**src/rtl/tag_fifo_if.sv**
```systemverilog
// Dispatch/CDB-facing signal bundle for the free-tag pool.
// The slave modport is the pool; the master modport is dispatch plus CDB.
interface tag_fifo_if #(
    parameter int unsigned TAG_W = 6,
    parameter int unsigned PTR_W = 6
);
    logic             pop_req;
    logic [TAG_W-1:0] tag_out;
    logic             tag_valid;
    logic             cdb_valid;
    logic [TAG_W-1:0] cdb_tag;
    logic [PTR_W:0]   free_count;
    logic             full;
    logic             err_overflow;
    logic             err_underflow;

    modport master (
        output pop_req, cdb_valid, cdb_tag,
        input  tag_out, tag_valid, free_count, full, err_overflow, err_underflow
    );

    modport slave (
        input  pop_req, cdb_valid, cdb_tag,
        output tag_out, tag_valid, free_count, full, err_overflow, err_underflow
    );
endinterface

```
**src/rtl/tag_fifo.sv**
```systemverilog
// Free rename-tag pool: a circular buffer preloaded with every tag at reset.
// Dispatch pops the head (first-word-fall-through); the CDB pushes retired tags back.
module tag_fifo #(
    parameter int unsigned TAG_W = 6,
    parameter int unsigned DEPTH = 64,
    parameter int unsigned PTR_W = 6
) (
    input  logic       clk,
    input  logic       rst,
    tag_fifo_if.slave  bus
);
    localparam int unsigned CNT_W = PTR_W + 1;

    logic [TAG_W-1:0] mem_q [DEPTH];
    logic [PTR_W-1:0] rd_ptr_q, rd_ptr_d;
    logic [PTR_W-1:0] wr_ptr_q, wr_ptr_d;
    logic [CNT_W-1:0] count_q, count_d;
    logic             err_ovf_q, err_ovf_d;
    logic             err_unf_q, err_unf_d;
    logic             empty, full_s, pop_ok, push_ok;

    // A full pool still accepts a return when a pop frees a slot in the same cycle.
    always_comb begin
        empty     = (count_q == '0);
        full_s    = (count_q == CNT_W'(DEPTH));
        pop_ok    = bus.pop_req & ~empty;
        push_ok   = bus.cdb_valid & (~full_s | pop_ok);
        rd_ptr_d  = rd_ptr_q;
        wr_ptr_d  = wr_ptr_q;
        count_d   = count_q + CNT_W'(push_ok) - CNT_W'(pop_ok);
        err_ovf_d = err_ovf_q | (bus.cdb_valid & ~push_ok);
        err_unf_d = err_unf_q | (bus.pop_req & ~pop_ok);
        if (pop_ok) begin
            rd_ptr_d = rd_ptr_q + PTR_W'(1);
        end
        if (push_ok) begin
            wr_ptr_d = wr_ptr_q + PTR_W'(1);
        end
    end

    always_ff @(posedge clk or negedge rst) begin
        if (!rst) begin
            rd_ptr_q  <= '0;
            wr_ptr_q  <= '0;
            count_q   <= CNT_W'(DEPTH);
            err_ovf_q <= 1'b0;
            err_unf_q <= 1'b0;
        end else begin
            rd_ptr_q  <= rd_ptr_d;
            wr_ptr_q  <= wr_ptr_d;
            count_q   <= count_d;
            err_ovf_q <= err_ovf_d;
            err_unf_q <= err_unf_d;
        end
    end

    // Reset reloads the identity mapping so every tag starts out free.
    always_ff @(posedge clk or negedge rst) begin
        if (!rst) begin
            for (int unsigned i = 0; i < DEPTH; i++) begin
                mem_q[i] <= TAG_W'(i);
            end
        end else if (push_ok) begin
            mem_q[wr_ptr_q] <= bus.cdb_tag;
        end
    end

    assign bus.tag_out       = mem_q[rd_ptr_q];
    assign bus.tag_valid     = ~empty;
    assign bus.free_count    = count_q;
    assign bus.full          = full_s;
    assign bus.err_overflow  = err_ovf_q;
    assign bus.err_underflow = err_unf_q;
endmodule

```
**src/flat_wrapper.sv**
```systemverilog
// flat-port wrapper written by rule: the top's interface ports become plain ports
module tag_fifo_flat 
#(
    parameter int unsigned TAG_W = 6,
    parameter int unsigned DEPTH = 64,
    parameter int unsigned PTR_W = 6
)
  (clk, rst, bus_pop_req, bus_cdb_valid, bus_cdb_tag, bus_tag_out, bus_tag_valid, bus_free_count, bus_full, bus_err_overflow, bus_err_underflow);
  tag_fifo_if #(.TAG_W(TAG_W), .PTR_W(PTR_W)) bus_i ();
  input  logic clk;
  input  logic rst;
  input wire logic [$bits(bus_i.pop_req)-1:0] bus_pop_req;
  input wire logic [$bits(bus_i.cdb_valid)-1:0] bus_cdb_valid;
  input wire logic [$bits(bus_i.cdb_tag)-1:0] bus_cdb_tag;
  output wire logic [$bits(bus_i.tag_out)-1:0] bus_tag_out;
  output wire logic [$bits(bus_i.tag_valid)-1:0] bus_tag_valid;
  output wire logic [$bits(bus_i.free_count)-1:0] bus_free_count;
  output wire logic [$bits(bus_i.full)-1:0] bus_full;
  output wire logic [$bits(bus_i.err_overflow)-1:0] bus_err_overflow;
  output wire logic [$bits(bus_i.err_underflow)-1:0] bus_err_underflow;
  assign bus_i.pop_req = bus_pop_req;
  assign bus_i.cdb_valid = bus_cdb_valid;
  assign bus_i.cdb_tag = bus_cdb_tag;
  assign bus_tag_out = bus_i.tag_out;
  assign bus_tag_valid = bus_i.tag_valid;
  assign bus_free_count = bus_i.free_count;
  assign bus_full = bus_i.full;
  assign bus_err_overflow = bus_i.err_overflow;
  assign bus_err_underflow = bus_i.err_underflow;
  tag_fifo #(.TAG_W(TAG_W), .DEPTH(DEPTH), .PTR_W(PTR_W)) u_core (.clk(clk), .rst(rst), .bus(bus_i));
endmodule
```
**config.mk**
```make
export PLATFORM = asap7
export DESIGN_NAME = tag_fifo_flat
export DESIGN_NICKNAME = d
export VERILOG_FILES = /design/src/rtl/tag_fifo_if.sv /design/src/rtl/tag_fifo.sv /design/src/flat_wrapper.sv
export SDC_FILE = /design/constraint.sdc
export NUM_CORES = 1
export LEC_CHECK = 0
export CAP_MARGIN = 10
export CORE_ASPECT_RATIO = 0.6
export CORE_UTILIZATION = 24
export CORNER = BC
export CTS_BUF_LIST = BUFx16f_ASAP7_75t_R
export CTS_CLUSTER_DIAMETER = 5
export DETAILED_ROUTE_END_ITERATION = 7
export DONT_BUFFER_PORTS = 1
export GPL_TIMING_DRIVEN = 0
export SYNTH_ARGS = -nofsm -noshare
export SYNTH_HDL_FRONTEND = slang
export SYNTH_SLANG_ARGS = --single-unit
```
**constraint.sdc**
```tcl
# times in ps, capacitances in fF
create_clock -name clk -period 410 [get_ports clk]
set_input_delay 82 -clock clk [delete_from_list [all_inputs] [get_ports clk]]
set_output_delay 82 -clock clk [all_outputs]
set_load 1 [all_outputs]
```
**Word-level counts from Yosys, hierarchy flattened**

Cells that the tools add are included.

- Register bits: 405
- Input port bits: 10
- Output and inout bits: 17
- Word-level logic and storage cells: 98

- Add/subtract/negate cells: 4
- Mux-type cells: 6
- Bitwise gates (word level): 13
- $lt $le $gt $ge: 3
- Eq/ne operators: 1
- Reductions and logical operators: 2

Operators with widths:

| kind | count |
|---|---|
| $bwmux 384 | 1 |
| $bmux 6 s6 | 1 |
| $demux 6 s6 | 1 |
| $mux 6 | 3 |
| $ge 7x7->1 const B | 2 |
| $not 6->7 | 2 |
| $add 6x1->6 const B | 2 |
| $add 7x1->7 | 1 |
| $eq 7x7->1 const B | 1 |
| $logic_not 7->1 | 1 |
| $lt 7x1->1 const B | 1 |
| $sub 7x1->7 | 1 |
| $and 1x1->1 | 4 |
| $not 1->1 | 4 |
| $or 1x1->1 | 3 |
| $logic_and 1x1->1 | 1 |

**Longest topological paths before layout**

Gate-level depths: netlist of the first run.

- Word-level depth: 8
- Depth in mapped cells: 11
- Depth with buffers taken out: 9

**Worst setup path after synthesis of the first run**

No wires, ideal clock.

- Path type: register to register
- From: register u_core.count_q[1], in the netlist u_core.bus.free_count[1]
- To: register u_core.count_q[6], in the netlist u_core.bus.free_count[6]
- Cell stages (with the launch flop): 12
- Clock period less this slack: 297.9 ps
- Arrival: 283.2 ps
- Data required time: 395.3 ps
- Buffers on the path: 2
- Setup time: 14.7 ps
- Slack: 112.1 ps
- Path through: DFFASRHQNx1 > BUFx6f > AND4x2 > AO21x1 > BUFx2 > XNOR2x2 > AND3x1 > FAx1 > OR4x2 > INVx1 > AO32x1 > XNOR2x2

- Longest elaborated chain between the ends: 7
- Elaborated cells between the ends (all ways): 9
- Those cells by class: add/sub: 2; eq/ne: 1; bitwise: 5; reduce/logical: 1

Ends and longest elaborated chain:

| item | line | text |
|---|---|---|
| from (decl) | tag_fifo.sv:17 | `logic [CNT_W-1:0] count_q, count_d;` |
| from (signal assigned) | tag_fifo.sv:45 | `count_q <= CNT_W'(DEPTH);` |
| from (signal assigned) | tag_fifo.sv:51 | `count_q <= count_d;` |
| $logic_not 7->1 | tag_fifo.sv:24 | `empty = (count_q == '0);` |
| $not 1->1 | tag_fifo.sv:26 | `pop_ok = bus.pop_req & ~empty;` |
| $and 1x1->1 | tag_fifo.sv:26 |  |
| $or 1x1->1 | tag_fifo.sv:27 | `push_ok = bus.cdb_valid & (~full_s \| pop_ok);` |
| $and 1x1->1 | tag_fifo.sv:27 |  |
| $add 7x1->7 | tag_fifo.sv:30 | `count_d = count_q + CNT_W'(push_ok) - CNT_W'(pop_ok);` |
| $sub 7x1->7 * | tag_fifo.sv:30 |  |
| via u_core.count_d[6] | tag_fifo.sv:17 |  |

The timed path passes the listed nets; every way through them passes the cells marked *.
A chain may end at the register's enable or synchronous reset.

**Worst setup path in the final report of the first run**

- From: register u_core.rd_ptr_q[2]
- To: output bus_tag_out[4]

- Longest elaborated chain between the ends: 4

Ends and longest elaborated chain:

| item | line | text |
|---|---|---|
| from (decl) | tag_fifo.sv:15 | `logic [PTR_W-1:0] rd_ptr_q, rd_ptr_d;` |
| from (signal assigned) | tag_fifo.sv:49 | `rd_ptr_q <= rd_ptr_d;` |
| $not 6->7 (not written as such) | tag_fifo.sv:68 | `assign bus.tag_out = mem_q[rd_ptr_q];` |
| $bmux 6 s6 | tag_fifo.sv:68 |  |
| $mux 6 (not written as such) (2 in a row) | tag_fifo.sv:68 |  |
| to (decl) | flat_wrapper.sv:15 | `output wire logic [$bits(bus_i.tag_out)-1:0] bus_tag_out;` |

Every way passes these cells. The select of a mux whose other input is x is not followed.

==> metrics.md, run 1 <==
| Metric | Value |
|---|---|
| Largest net degree at the start of global routing | 178 |
| Antenna cells | 0 |
| Hpwl dp | 7541 um |
| Max Freq | 2.456 GHz |
| Worst reg2reg path depth | 11 |
| Via count | 24,360 |
| Reg clk slew, reported paths | 11 ps |
| Initial Util | 0.2421 |
| Final Net Count | 2,623 |
| Iteration count of the initial detailed-routing pass | 4 |
| M3 wire len | 3936 um |
| Crit path required time | ~330 ps |
| Post-synth ARST share | 1.000 |
| Ranking of synthesized cells by area | DFFASRHQNx1 (49%), AO21x1 (12%), NOR2x1 (9.5%) |
| Area leader, netlist | DFFASRHQNx1 |
| GR Util M4 | 0.05902 |
| Max Slew Vio Count | 0 |
| Part of the cycle the worst path needs | 0.9931 |
| Syn Area/Cell | ~0.15 um^2 |
| Mapped Cells | 2,168 |
| Most instantiated library cell after synthesis | AO21x1 |
| Final core occ | 0.2752 |
| Die Ht | between 30 and 40 um |
| Drt initial violations | 768 |
| M2 Use GR | 0.2235 |
| Netlist cell types | 42 |
| Die Span X | between 40 and 50 um |
| Multi-input gate area | 140.0 um^2 |
| Routed M2 length | 4188 um |
| H-tree depth reported by CTS | 2 |
| Commonest cells post-synth | AO21x1 (414), DFFASRHQNx1 (405), NOR2x1 (343) |
| Area growth syn-to-layout | 13.67% |
| Critical path origin | u_core.rd_ptr_q[2] |
| R2R Setup Slk | approximately 84 ps |
| Die area | 1464 um^2 |
| Worst Tran Pin Value | 272.2 ps |
| M4 WL | 2236 um |
| Ys flop type | DFFASRHQNx1 |
| # setup viols final | 0 |
| Root buffer cell | BUFx16f |
| Worst Path Max Fanout | 10 |
| GRT overflow | 0 |
| Cell Area, Synth | about 310 um^2 |
| Status | finished clean |
| Worst Setup End Kind | output pin |
| Crit path kind | flop to output pin |
| Row count | ~100 |
| Yosys reg bits | 405 |
| Clock Sinks | 405 |
| Reg2reg start | u_core.bus.free_count[1] |
| Yosys warning total | 1 |
| Final Skew | 8.883 ps |
| Leak pwr | 188.5 nW |
| Gr usage total | 0.08455 |
| # IOs | 27 |
| Pwr Total | 8.533 mW |
| Post-DRT Antenna Nets | 0 |
| Via density | 8.411 |
| Crit path DAT | ~330 ps |
| Crit path capture | bus_tag_out[4] |
| PortBufs | 0 |
| Fin. Hold Viols | 0 |
| DRC viols | 0 |
| CORE AREA | about 1300 um^2 |
| Fillcell total | ~5,700 |
| First-pass GRT wire length | 14,310 um |
| M3 usage | 0.1269 |
| Slew headroom | 0.1495 |
| Register area | 153.5 um^2 |
| Layout cell share with drive strength beyond 1 | 0.2509 |
| GPL Wtd Cong | 0.6250 |
| Share of the synthesized area in the top cell type | 0.4881 |
| Peak VDD IR | 8.455 mV |
| Post-CTS Setup Inserts | 0 |
| Worst-skew pair later-pin latency | between 60 and 70 ps |
| Maximum clock path buffer count | 3 |
| GRT Max-Usage Layer | M2 |
| Reg2reg end | u_core.bus.free_count[6] |
| Min-Delay Path Class | input pin to async pin |
| # Max-Cap Violations | 0 |
| Vias in the first global route | approximately 19,000 |
| Power Dens Cells | 23,870 nW/um^2 |
| Post-layout min period | 407.2 ps |
| WL/cell | 3.677 um |
| CP startpoint kind | flop |
| CTS tree | built |
| Sequential-to-total area share from yosys stat | 0.4881 |
| CTS Buf Count | 34 |
| WL final | 10,650 um |
| RSZ-0062 raised after global routing | no |
-- report_power, final --
part	internal, mW	leakage, nW	total (mW)	switching (mW)
Combinational	1.85	124	3.93	2.08
Sequential	2.49	50.5	3.04	0.546
Clock	0.862	13.9	1.57	0.703
-- area by class of cell --
class	instances	share of cell area
sequential	405	0.4294
multi-input combinational	1459	0.3915
tie	405	0.04955
buffer	185	0.04555
clock buffer	37	0.03319
tap	258	0.02104
inverter	117	0.01439
clock inverter	25	0.01064
timing repair buffer	5	0.004771
-- worst min-delay path by stage --
stage                           start                 to  cells past startpoint
finish                            rst  u_core.mem_q[207]                      0
global route                      rst  u_core.mem_q[207]                      0
CTS                               rst  u_core.mem_q[207]                      0
detailed placement  u_core.mem_q[169]  u_core.mem_q[169]                      1
global placement    u_core.mem_q[169]  u_core.mem_q[169]                      1
floorplan           u_core.mem_q[279]  u_core.mem_q[279]                      1
-- cells by family after synthesis --
| kind of cell | Yosys count | share of synthesized area |
|---|---|---|
| flip-flops | 405 | 0.4881 |
| AND/OR/NAND/NOR | 760 | 0.2190 |
| AO/OA/AOI/OAI | 680 | 0.2160 |
| adder cells (fa/ha/maj) | 1 | 0.0006490 |
| buffers and inverters | 303 | 0.06694 |
| XOR/XNOR | 18 | 0.009178 |
| other | 1 | 0.0001391 |
-- cell usage in the layout, fill, tap and decap left out, drive strengths merged, types with 3 or more instances in the layout --
master,synthesis,final
CKINVDC,0,7
OR2,13,13
AO22,17,17
NAND2,173,173
AND2,138,138
AO21,450,450
AO33,4,4
AOI22,8,8
XNOR2,18,18
AND5,4,4
DFFASRHQN,405,405
OA211,91,91
TIEHI,1,405
BUF,186,227
OR4,17,17
OAI21,5,5
AOI211,5,5
OA21,61,61
OR5,5,5
OA33,13,13
OR3,17,17
AO221,14,14
AND4,8,8
AND3,28,28
AO222,4,4
AOI21,3,3
INV,117,135
NOR2,356,356
-- per-layer routing --
layer	up-vias	share of wire
M1	7729	-
M2	13830	0.39
M3	2519	0.37
M4	246	0.21
M5	30	0.019
M6	0	0.0084
M7	-	0
-- sequential cells by signal (all words and copies together), names as in the netlist --
register                  cells
u_core.bus.free_count         7
u_core.rd_ptr_q               6
u_core.mem_q                384
u_core.bus.err_underflow      1
u_core.wr_ptr_q               6
u_core.bus.err_overflow       1
-- what timing repair did --
item | in CTS | in global routing
gates resized for setup | 15 | 11
endpoints found under the setup margin | 6 | 6
hold buffers | 1 | 0
endpoints found under the hold margin | 24 | 0
-- worst max-delay path, cell delays in order (launching register included) --
cell         delay [ps]
DFFASRHQNx1          39
BUFx3                21
INVx2                21
AND2x2               23
BUFx2                28
BUFx4f               29
OA211x2              33
AOI211x1             12
AO21x1               19
OA211x2              25
-- stage by stage --
stage	hold slack [ps]	TNS [ps]	std cells	area (um^2)	worst slack (ps)
finish	8.271	0	2896	357.5	2.839
global route	7.369	0	2896	357.5	0.04818
CTS	0.7320	-0.5183	2894	356.6	-0.5183
detailed placement	39.75	0	2832	340.6	62.19
global placement	39.46	0	2830	339.7	65.09
floorplan	38.01	0	2572	332.2	112.1
No activity file was read; power rests on OpenSTA's default activity.
==> run 2, diff against run 1 <==
--- a/config.mk
+++ b/config.mk
@@ -5,6 +5,7 @@
 export SDC_FILE = /design/constraint.sdc
 export NUM_CORES = 1
 export LEC_CHECK = 0
+export ABC_AREA = 1
 export CAP_MARGIN = 10
 export CORE_ASPECT_RATIO = 0.6
 export CORE_UTILIZATION = 24
@@ -14,6 +15,7 @@
 export DETAILED_ROUTE_END_ITERATION = 7
 export DONT_BUFFER_PORTS = 1
 export GPL_TIMING_DRIVEN = 0
+export SETUP_SLACK_MARGIN = 40.0
 export SYNTH_ARGS = -nofsm -noshare
 export SYNTH_HDL_FRONTEND = slang
 export SYNTH_SLANG_ARGS = --single-unit
==> run 2 against run 1 <==
The run now ends with max-slew violations, negative setup slack unresolved. Via count increased by 9.7%. Synthesized cell count increased by 8.2%. Core utilization decreased by 0.065 points. Clock power increased by 6%. Area after synthesis increased by 20%. Count of clock-buffer cells in the layout increased by 4. Clock skew increased by 1.2 ps. Non-clock buffer count increased by 47. Die area increased by 19%.
==> metrics.md, run 2 <==
| Metric | Value |
|---|---|
| Status | finished, violations left |
| Failing checks | max-slew violations, negative setup slack |
| R2R Setup Slk | around 110 ps |
| # setup viols final | 28 |
| Max Slew Vio Count | 71 |
| Sequential-to-total area share from yosys stat | 0.4075 |
| RSZ-0062 raised after global routing | yes |
| Crit path DAT | 456 ps |
| CORE AREA | 1559 um^2 |
| Final setup margin | -32.76 ps |
| Drt initial violations | 604 |
| Peak VDD IR | around 9.4 mV |
| Worst Setup End Kind | async pin |
| Worst hold margin | 13.95 ps |
| Post-layout min period | 442.8 ps |
| Worst Tran Pin Value | 463.8 ps |
| Largest register FFs | 384 |
| Part of the cycle the worst path needs | 1.080 |
| Fin area | roughly 430 um^2 |
| H-tree depth reported by CTS | 2 |
| CP startpoint kind | input pin |
| Placed cell area | 405.7 um^2 |
| Row count | 113 |
| Leak pwr | 225.7 nW |
| Setup TNS | -527.9 ps |
| Final Skew | 10.07 ps |
| Yosys reg bits | 405 |
| Hpwl dp | roughly 8600 um |
| Antenna cells | 0 |
| Slew headroom | -0.4492 |
| Cell Area, Synth | 376.8 um^2 |
| Top reg by flops | u_core.mem_q |
| First-pass GRT wire length | 16,080 um |
| PortBufs | 0 |
| Area growth syn-to-layout | 13.59% |
| Share of the synthesized area in the top cell type | 0.4075 |
| DRC viols | 0 |
| Vias in the first global route | 21,760 |
| Layout cell share with drive strength beyond 1 | 0.1456 |
| Commonest cells after routing, fill and taps aside | OAI21x1 (637), DFFASRHQNx1 (405), TIEHIx1 (405), NOR2x1 (394), NAND3x1 (374) |
| Netlist cell types | 31 |
| Syn Area/Cell | approximately 0.16 um^2 |
| Clock Sinks | 405 |
| Max Freq | ~2.3 GHz |
| Crit path kind | input pin to async pin |
| Worst-skew pair later-pin latency | 69 ps |
| Pwr Total | 10.06 mW |
| Post-synth ARST share | 1.000 |
| Largest net degree at the start of global routing | 158 |
| # Max-Cap Violations | 0 |
| Area leader, netlist | DFFASRHQNx1 |
| Min-Delay Path Class | input pin to flop |
| Root buffer cell | BUFx16f |
| GPL Wtd Cong | 0.6075 |
| Final core occ | 0.2746 |
| Power Dens Cells | around 24,000 nW/um^2 |
| Die area | 1737 um^2 |
| Commonest cells post-synth | OAI21x1 (637), DFFASRHQNx1 (405), NOR2x1 (394) |
| Most instantiated library cell after synthesis | OAI21x1 |
| Die Span X | 53.15 um |
| Worst Path Max Fanout | 105 |
| Crit path required time | roughly 420 ps |
| Final Net Count | 2,815 |
| Mapped Cells | 2,346 |
| Iteration count of the initial detailed-routing pass | 5 |
| Post-DRT Antenna Nets | 0 |
| Gr usage total | 0.07937 |
| Commonest non-fill, non-tap cell in the layout | OAI21x1 |
| Ys flop type | DFFASRHQNx1 |
| Maximum clock path buffer count | 3 |
| Fillcell total | 6,663 |
| Yosys warning total | 1 |
| GRT overflow | 0 |
| Initial Util | 0.2417 |
| CTS tree | built |
| Fin. Hold Viols | 0 |
| Via count | 26,730 |
| Die Ht | roughly 33 um |
| # IOs | 27 |
| Via density | 8.431 |
| WL/cell | 3.697 um |
| WL final | 11,720 um |
| Reg clk slew, reported paths | roughly 9.2 ps |
| CTS Buf Count | 40 |
| Ranking of synthesized cells by area | DFFASRHQNx1 (41%), OAI21x1 (20%), NAND3x1 (16%) |
==> run 2: cell count changes in the layout (fill, tap and decap cells not counted), moves of 52 or more <==
cell and change:
AND2x2 -74, AO21x1 -408, AOI21x1 +126, INVx1 -88, NAND2x1 -158, NAND3x1 +373, NOR2x1 +52, OA211x2 -91
OA21x2 -60, OAI21x1 +632
==> run 2: through the flow <==
step,worst slack [ps],instances
CTS,29.82,3166
global placement,-77.48,3091
global route,22.80,3170
detailed placement,51.85,3094
finish,-32.76,3170
floorplan,128.7,2750
==> run 2: report_power, final <==
group / leakage (nW) / switching [mW] / internal (mW)
registers: 50.9 / 0.667 / 2.58
logic: 160 / 3.40 / 1.75
clock network: 15.1 / 0.715 / 0.945
==> run 2: metal layers <==
layer	share of wire	routed length, um	global-route usage
M6	0.0040	47	0.001579
M5	0.015	177	0.009518
M2	0.42	4908	0.2165
M3	0.37	4387	0.1183
M4	0.19	2197	0.05128
M7	0	0	0
==> run 2: final timing paths <==
kind / cells past startpoint / start / endpoint
max: 7 / rst / u_core.mem_q[228]
max reg2reg: 9 / u_core.bus.free_count[1] / u_core.mem_q[265]
max in group clk: 11 / u_core.rd_ptr_q[0] / bus_tag_out[1]
min: 1 / bus_cdb_valid / u_core.bus.err_overflow
min in group asynchronous: 2 / rst / u_core.bus.err_underflow
min reg2reg: 1 / u_core.mem_q[0] / u_core.mem_q[0]
==> run 2: what timing repair did <==
item,in CTS,in global routing
hold buffers,3,0
pin swaps,10,2
endpoints found under the setup margin,6,6
setup buffers,1,0
gates resized for setup,137,3
endpoints found under the hold margin,28,0
cloned,1,0
==> run 2: kinds of logic after synthesis <==
group | Yosys count | synth area share
AND/OR/NAND/NOR | 889 | 0.2881
AO/OA/AOI/OAI | 775 | 0.2395
flip-flops | 405 | 0.4075
buffers and inverters | 257 | 0.05662
XOR/XNOR | 18 | 0.007662
adder cells (fa/ha/maj) | 1 | 0.0005418
other | 1 | 0.0001161
==> run 2: worst max-delay path: stages <==
cell     delay, ps
BUFx2           13
BUFx24          19
BUFx16f         21
BUFx24          34
BUFx16f         20
BUFx24          37
BUFx24          23
==> run 2: final cells by class <==
type,instances,area (um^2),share of cell area
Tie cell,405,17.71,0.04139
Sequential cell,405,153.5,0.3587
Tap cell,341,9.944,0.02323
Clock buffer,41,13.15,0.03073
Clock inverter,26,3.120,0.007290
Multi-Input combinational cell,1683,201.9,0.4717
Inverter,32,1.516,0.003543
Timing Repair Buffer,12,3.164,0.007393
Buffer,225,23.98,0.05604
